**src/rtl/stream_demux_if.sv**
```systemverilog
`default_nettype none
// ============================================================================
// Module   : stream_demux_if
// Purpose  : Producer/consumer bundle for the 1-to-NCH stream demultiplexer.
// Revision : 1.0
// ============================================================================
interface stream_demux_if #(
    parameter int WIDTH = 8,
    parameter int NCH   = 4
);
    localparam int SELW = $clog2(NCH);

    logic [WIDTH-1:0]     in_data;
    logic [SELW-1:0]      in_sel;
    logic                 in_bcast;
    logic                 in_valid;
    logic                 in_ready;
    logic [NCH*WIDTH-1:0] out_data;
    logic [NCH-1:0]       out_valid;
    logic [NCH-1:0]       out_ready;
    logic [7:0]           err_cnt;

    modport master (
        output in_data, in_sel, in_bcast, in_valid, out_ready,
        input  in_ready, out_data, out_valid, err_cnt
    );

    modport slave (
        input  in_data, in_sel, in_bcast, in_valid, out_ready,
        output in_ready, out_data, out_valid, err_cnt
    );
endinterface
`default_nettype wire

```
**src/rtl/stream_demux.sv**
```systemverilog
`default_nettype none
// ============================================================================
// Module   : stream_demux
// Purpose  : Registered 1-to-NCH stream demux with broadcast and drop count.
// Revision : 1.0
// ============================================================================
module stream_demux #(
    parameter int WIDTH = 8,
    parameter int NCH   = 4
) (
    input  logic           clk,
    input  logic           rst,
    stream_demux_if.slave  bus
);
    localparam int SELW = $clog2(NCH);

    logic [NCH-1:0]       w_free;
    logic [NCH-1:0]       w_sel_oh;
    logic [NCH-1:0]       w_load;
    logic                 w_sel_legal;
    logic                 w_in_ready;
    logic                 w_accept;
    logic                 w_drop;

    logic [NCH-1:0]       r_valid;
    logic [NCH*WIDTH-1:0] r_data;
    logic [7:0]           r_err_cnt;

    // One-hot decode; an out-of-range select decodes to all zeros.
    always_comb begin
        w_sel_oh = '0;
        for (int i = 0; i < NCH; i++) begin
            w_sel_oh[i] = (bus.in_sel == SELW'(i));
        end
    end

    assign w_free      = ~r_valid | bus.out_ready;
    assign w_sel_legal = |w_sel_oh;
    assign w_in_ready  = bus.in_bcast  ? (&w_free)
                       : w_sel_legal   ? (|(w_sel_oh & w_free))
                       :                 1'b1;
    assign w_accept    = bus.in_valid & w_in_ready;
    assign w_load      = w_accept ? (bus.in_bcast ? {NCH{1'b1}} : w_sel_oh) : '0;
    assign w_drop      = w_accept & ~bus.in_bcast & ~w_sel_legal;

    // A load wins over a drain so a slot can be refilled while it empties.
    always_ff @(posedge clk or posedge rst) begin
        if (rst) begin
            r_valid <= '0;
            r_data  <= '0;
        end else begin
            for (int i = 0; i < NCH; i++) begin
                if (w_load[i]) begin
                    r_valid[i]                <= 1'b1;
                    r_data[i*WIDTH +: WIDTH]  <= bus.in_data;
                end else if (bus.out_ready[i]) begin
                    r_valid[i]                <= 1'b0;
                end
            end
        end
    end

    always_ff @(posedge clk or posedge rst) begin
        if (rst) begin
            r_err_cnt <= 8'd0;
        end else if (w_drop && (r_err_cnt != 8'hFF)) begin
            r_err_cnt <= r_err_cnt + 8'd1;
        end
    end

    assign bus.in_ready  = w_in_ready;
    assign bus.out_valid = r_valid;
    assign bus.out_data  = r_data;
    assign bus.err_cnt   = r_err_cnt;

endmodule
`default_nettype wire

```
**src/flat_wrapper.sv**
```systemverilog
// flat-port wrapper written by rule: the top's interface ports become plain ports
module stream_demux_flat 
#(
    parameter int WIDTH = 8,
    parameter int NCH   = 4
)
  (clk, rst, bus_in_data, bus_in_sel, bus_in_bcast, bus_in_valid, bus_out_ready, bus_in_ready, bus_out_data, bus_out_valid, bus_err_cnt);
  stream_demux_if #(.WIDTH(WIDTH), .NCH(NCH)) bus_i ();
  input  logic clk;
  input  logic rst;
  input wire logic [$bits(bus_i.in_data)-1:0] bus_in_data;
  input wire logic [$bits(bus_i.in_sel)-1:0] bus_in_sel;
  input wire logic [$bits(bus_i.in_bcast)-1:0] bus_in_bcast;
  input wire logic [$bits(bus_i.in_valid)-1:0] bus_in_valid;
  input wire logic [$bits(bus_i.out_ready)-1:0] bus_out_ready;
  output wire logic [$bits(bus_i.in_ready)-1:0] bus_in_ready;
  output wire logic [$bits(bus_i.out_data)-1:0] bus_out_data;
  output wire logic [$bits(bus_i.out_valid)-1:0] bus_out_valid;
  output wire logic [$bits(bus_i.err_cnt)-1:0] bus_err_cnt;
  assign bus_i.in_data = bus_in_data;
  assign bus_i.in_sel = bus_in_sel;
  assign bus_i.in_bcast = bus_in_bcast;
  assign bus_i.in_valid = bus_in_valid;
  assign bus_i.out_ready = bus_out_ready;
  assign bus_in_ready = bus_i.in_ready;
  assign bus_out_data = bus_i.out_data;
  assign bus_out_valid = bus_i.out_valid;
  assign bus_err_cnt = bus_i.err_cnt;
  stream_demux #(.WIDTH(WIDTH), .NCH(NCH)) u_core (.clk(clk), .rst(rst), .bus(bus_i));
endmodule
```
**config.mk**
```make
export PLATFORM = ihp-sg13g2
export DESIGN_NAME = stream_demux_flat
export DESIGN_NICKNAME = d
export VERILOG_FILES = /design/src/rtl/stream_demux_if.sv /design/src/rtl/stream_demux.sv /design/src/flat_wrapper.sv
export SDC_FILE = /design/constraint.sdc
export NUM_CORES = 1
export LEC_CHECK = 0
export BUFFER_PORTS_ARGS = -buffer_cell sg13g2_buf_2
export CORE_MARGIN = 18
export CORE_UTILIZATION = 43
export DETAILED_ROUTE_END_ITERATION = 16
export PLACE_DENSITY = 0.76
export SYNTH_ARGS = -nofsm -noshare
export SYNTH_HDL_FRONTEND = slang
export SYNTH_SLANG_ARGS = --single-unit
```
**constraint.sdc**
```tcl
create_clock -name clk -period 0.99 [get_ports clk]
set_input_delay 0.198 -clock clk [delete_from_list [all_inputs] [get_ports clk]]
set_output_delay 0.198 -clock clk [all_outputs]
set_load 0.01 [all_outputs]
```
After elaboration in Yosys (flattened, before gate mapping):

Cells that the tools add are included.

* flip-flop bits (word level): 44
* output and inout port bits: 45

* reductions and logical operators: 9
* mux-type cells: 12
* bitwise logic cells: 8
* add/sub/neg operators: 1
* eq/ne operators: 4

Operators with widths (count)
* $mux W1: 10
* $add A8 B1 Y8 const B: 1
* $mux W4: 2
* $ne A8 B8 Y1 const B: 1
* $reduce_bool A2 Y1: 4
* $reduce_or A4 Y1: 2
* $and A4 B4 Y4: 1
* $eq A2 B2 Y1 const B: 2
* $not A4 Y4: 1
* $or A4 B4 Y4: 1
* $reduce_and A4 Y1: 1
* $and A1 B1 Y1: 3
* $eq A2 B1 Y1 const B: 1
* $logic_not A2 Y1: 1
* $not A1 Y1: 2
* $logic_and A1 B1 Y1: 1

Logic depth before layout (Yosys ltp):

* depth after elaboration: 10
* gate-level depth with buffers: 5

Worst setup path before layout:

Ideal clock, no wire load.

* path kind: input to register
* from: input bus_in_sel[1]
* to: register u_core.r_data[10], in the netlist u_core.bus.out_data[10]
* data required time: 0.872 ns
* library setup time: 0.118 ns
* stages: 5
* buffers on the path: 1
* path slack: 0.003 ns
* data arrival time: 0.869 ns
* path through: a21o_2 > a221oi_1 > nand4_1 > buf_4 > mux2_1

* word-level cells in the longest chain between the ends: 7

Ends and longest elaborated chain
* from (decl): RTL line flat_wrapper.sv:12 `input wire logic [$bits(bus_i.in_sel)-1:0] bus_in_sel;`
* $eq A2 B1 Y1 (tied with other cells): RTL line stream_demux.sv:33 `w_sel_oh[i] = (bus.in_sel == SELW'(i));`
* $and A4 B4 Y4: RTL line stream_demux.sv:40 `: w_sel_legal ? (|(w_sel_oh & w_free))`
* $reduce_or A4 Y1: RTL line stream_demux.sv:40
* $mux W1: RTL line stream_demux.sv:40
* $mux W1: RTL line stream_demux.sv:39 `assign w_in_ready = bus.in_bcast ? (&w_free)`
* $and A1 B1 Y1: RTL line stream_demux.sv:42 `assign w_accept = bus.in_valid & w_in_ready;`
* $mux W4 (*): RTL line stream_demux.sv:43 `assign w_load = w_accept ? (bus.in_bcast ? {NCH{1'b1}} : w_sel_oh) : '0;`
* to (signal, indexed assignment): RTL line stream_demux.sv:55 `r_data[i*WIDTH +: WIDTH] <= bus.in_data;`
* to (decl): RTL line stream_demux.sv:26 `logic [NCH*WIDTH-1:0] r_data;`

Mark *: on every way between the ends. The rest lies on a longest branch, timed or not.
A chain may end at the register's enable or synchronous reset.

Worst setup path in the final report:

* from: register u_core.r_valid[1], in the netlist u_core.bus.out_valid[1]
* to: output bus_in_ready

* word-level cells in the longest chain between the ends: 6

Ends and longest elaborated chain
* from (decl): RTL line stream_demux.sv:25 `logic [NCH-1:0] r_valid;`
* from (signal assigned): RTL line stream_demux.sv:49 `r_valid <= '0;`
* from (signal, indexed assignment): RTL line stream_demux.sv:54 `r_valid[i] <= 1'b1;`
* from (signal, indexed assignment): RTL line stream_demux.sv:57 `r_valid[i] <= 1'b0;`
* $not A4 Y4 (*): RTL line stream_demux.sv:37 `assign w_free = ~r_valid | bus.out_ready;`
* $or A4 B4 Y4 (*): RTL line stream_demux.sv:37
* $and A4 B4 Y4: RTL line stream_demux.sv:40
* $reduce_or A4 Y1: RTL line stream_demux.sv:40
* $mux W1: RTL line stream_demux.sv:40
* $mux W1 (*): RTL line stream_demux.sv:39
* to (decl): RTL line flat_wrapper.sv:16 `output wire logic [$bits(bus_i.in_ready)-1:0] bus_in_ready;`

Marked as above.

==> flow_summary.json <==
{
  "run_status": "finished, violations left",
  "violations": "setup timing",
  "gr-total-overflow": 0,
  "grt_pass1_wl_um": 8611,
  "globalRoute.busiestLayer": "Metal2",
  "startpoint_type": "flip-flop",
  "p_seq_frac": 0.625,
  "ys_types": 18,
  "grtUsageTotal": 0.05952,
  "initial_utilization": 0.4371,
  "final_area_um2": 3660,
  "relSlewSlack": 0.9160,
  "intPower_uw": 3371,
  "gp_congestion": 0.5278,
  "drtPass1Iterations": 2,
  "drt-total-wl_um": 5678,
  "clock_path_buffers": 2,
  "post_drt_wl_per_cell_um": 27.04,
  "p_per_area_nw_per_um2": 1155,
  "tap_cells": 0,
  "drv_fanout": 0,
  "port_buffers": 54,
  "slew_violations": 0,
  "die_w_um": 116.4,
  "clock-sinks": 36,
  "total_power_uw": 4227,
  "finalHoldViolations": 0,
  "antenna_found_initial": 0,
  "cts.clk_slew.worst_paths_ns": 0.04,
  "antenna_left": 0,
  "cts_htree_levels": 3,
  "post-route-drc-count": 0,
  "slowest_stage": "dfrbpq_1",
  "hold_buffers": 0,
  "crit_type": "flip-flop to output port",
  "mostFrequentLayoutCell": "buf_2",
  "rows": 21,
  "p_leak_uw": 0.1938,
  "metal3_usage": 0.09545,
  "via_per_inst": 5.371,
  "min-delay-start": "bus_out_ready[1]",
  "crit_buf_inv": 2,
  "p_sw_uw": 855.6,
  "r2r_start": "u_core.bus.out_valid[1]",
  "path_delay_family": "buffers and inverters",
  "tightest_slew_ns": 0.2106,
  "dp_slack_ns": -0.2029,
  "dp_cells": 190,
  "tritoncts": "built",
  "netlist_area_um2": 2781,
  "final_cell_count_no_fill": 210,
  "synth-seq-area-share": 0.6341,
  "holdPathEnd": "u_core.bus.out_valid[1]",
  "vias": 1128,
  "setup_ws_ns": -0.1178,
  "die_area_um2": 13550,
  "fillerInstances": 330,
  "crit_path_cell_trace": "nor2b_2, o21ai_1, buf_1, nand3_1, a21oi_1, buf_2",
  "cts_root_buf": "buf_4",
  "syn-mean-instance-area_um2": 24.40,
  "ys_ff_latch": 36,
  "min_period_ns": 1.108,
  "die_h_um": 116.4,
  "dp_hpwl_um": 4517,
  "drive_gt1_frac": 0.3905,
  "numCtsBuffers": 9,
  "rsz0062_at_grt": "yes",
  "setup_violations": 34,
  "first_iter_violations": 102,
  "nNetsFinal": 226,
  "power.share.clock": 0.160,
  "cp.arrival_ns": 0.91,
  "reg2reg_slack_ns": -0.09,
  "slowest_delay_ns": 0.18,
  "p_comb_frac": 0.215,
  "final_core_utilization": 0.5751,
  "ff2ff_path_depth": 7,
  "cap_violations": 0,
  "min_path_cells": 3,
  "final_cell_mix": "buf_2, dfrbpq_1, mux2_1, buf_1, buf_4",
  "core_um2": 6363,
  "fmax_mhz": 902.7,
  "placed_area_um2": 3433,
  "cp.required_ns": 0.79,
  "period_share": 1.119,
  "antennaDiodeCount": 0,
  "grt_util_metal2": 0.1495,
  "syn_inst": 114,
  "yosys_warnings": 1,
  "grt_pass1_vias": 1198,
  "grt_max_degree": 9,
  "endpoint_kind": "output port",
  "crit-reg2reg-capture": "u_core.bus.out_data[30]",
  "hold_path_class": "input pin to flip-flop",
  "vdd_drop_max_mv": 5.900,
  "grt_util_metal4": 0,
  "swShare": 0.2024,
  "ios": 63,
  "finClkSkew_ns": 0.005233,
  "syn_to_final_growth_pct": 31.57,
  "clk_latency_ns": 0.22,
  "critPathMaxFanout": 2
}
[cell families after synthesis]
group | Yosys count | synth area share
AOI/OAI and AO/OA | 9 | 0.03523
buffers and inverters | 15 | 0.04762
DFF | 36 | 0.6341
muxes | 32 | 0.2087
other | 1 | 0.002609
and+or+nand+nor | 21 | 0.07175
[through the flow]
stage	hold WS (ns)	setup TNS (ns)
after global routing	0.1560	-4.064
final	0.1685	-2.036
after CTS	0.1677	-0.3766
after detailed placement	0.3089	-6.355
after global placement	0.3077	-5.083
after floorplan	0.3093	0
[power by group through the flow]
stage          logic, uW  clock network [uW]  registers, uW
5_1_grt              982                 753           2680
3_5_place_dp         893                   0           2670
3_3_place_gp         881                   0           2660
6_report             909                 677           2640
2_1_floorplan        360                   0           2710
4_1_cts              906                 695           2650
[worst register-to-register path: stages, from the launching register on]
cell      delay (ns)
dfrbpq_1        0.18
nor2b_2         0.09
o21ai_1         0.06
buf_1           0.10
buf_2           0.09
nand4_1         0.15
buf_2           0.15
mux2_1          0.15
[flip-flops by register name, indices dropped and copies added (netlist names)]
register              flops
u_core.bus.out_valid      4
u_core.bus.out_data      32
[routing by layer]
layer | part of all wire | vias to the layer above | wire, um
Metal5 | 0 | - | 0
Metal4 | 0.0083 | 0 | 47
Metal3 | 0.46 | 14 | 2621
Metal2 | 0.53 | 515 | 3009
Metal1 | - | 599 | -
[final cells by class]
| type | instances | area (um^2) | share of cell area |
|---|---|---|---|
| clock buffer | 9 | 130.6 | 0.03570 |
| tie | 8 | 58.06 | 0.01587 |
| inverter | 3 | 18.14 | 0.004958 |
| clock inverter | 4 | 21.77 | 0.005949 |
| timing repair buffer | 88 | 774.7 | 0.2117 |
| multi-input combinational | 62 | 892.7 | 0.2439 |
| sequential | 36 | 1764 | 0.4819 |
[worst max-delay path by stage]
stage | from | end | slack, ns | depth (start not counted)
final | u_core.bus.out_valid[1] | bus_in_ready | -0.12 | 6
after global routing | u_core.bus.out_valid[1] | bus_in_ready | -0.17 | 6
after CTS | u_core.bus.out_valid[1] | bus_in_ready | -0.11 | 6
after detailed placement | bus_in_sel[1] | u_core.bus.out_data[19] | -0.20 | 7
after global placement | bus_in_sel[1] | u_core.bus.out_data[19] | -0.16 | 6
after floorplan | bus_in_sel[1] | u_core.bus.out_data[10] | 0.003 | 5
[cells in the mapped netlist]
library cell	instances	area, um^2
and3_1	1	12.70
or2_2	1	10.89
buf_1	8	58.06
nand4_1	4	43.55
nor2b_1	6	54.43
nand2_1	1	7.258
mux2_1	32	580.6
nor2_1	1	7.258
nand2b_1	6	54.43
inv_1	3	16.33
buf_4	4	58.06
a221oi_1	2	29.03
nand3_1	1	9.072
tielo	1	7.258
dfrbpq_1	36	1764
o21ai_1	3	27.22
a21oi_1	3	27.22
a21o_2	1	14.52
[what timing repair did]
action                     in CTS  in global routing
setup buffers                   4                  4
gates resized for setup         5                  4
pin swaps                       3                  4
setup endpoints to repair      25                 35
No activity file was read; power rests on OpenSTA's default activity.
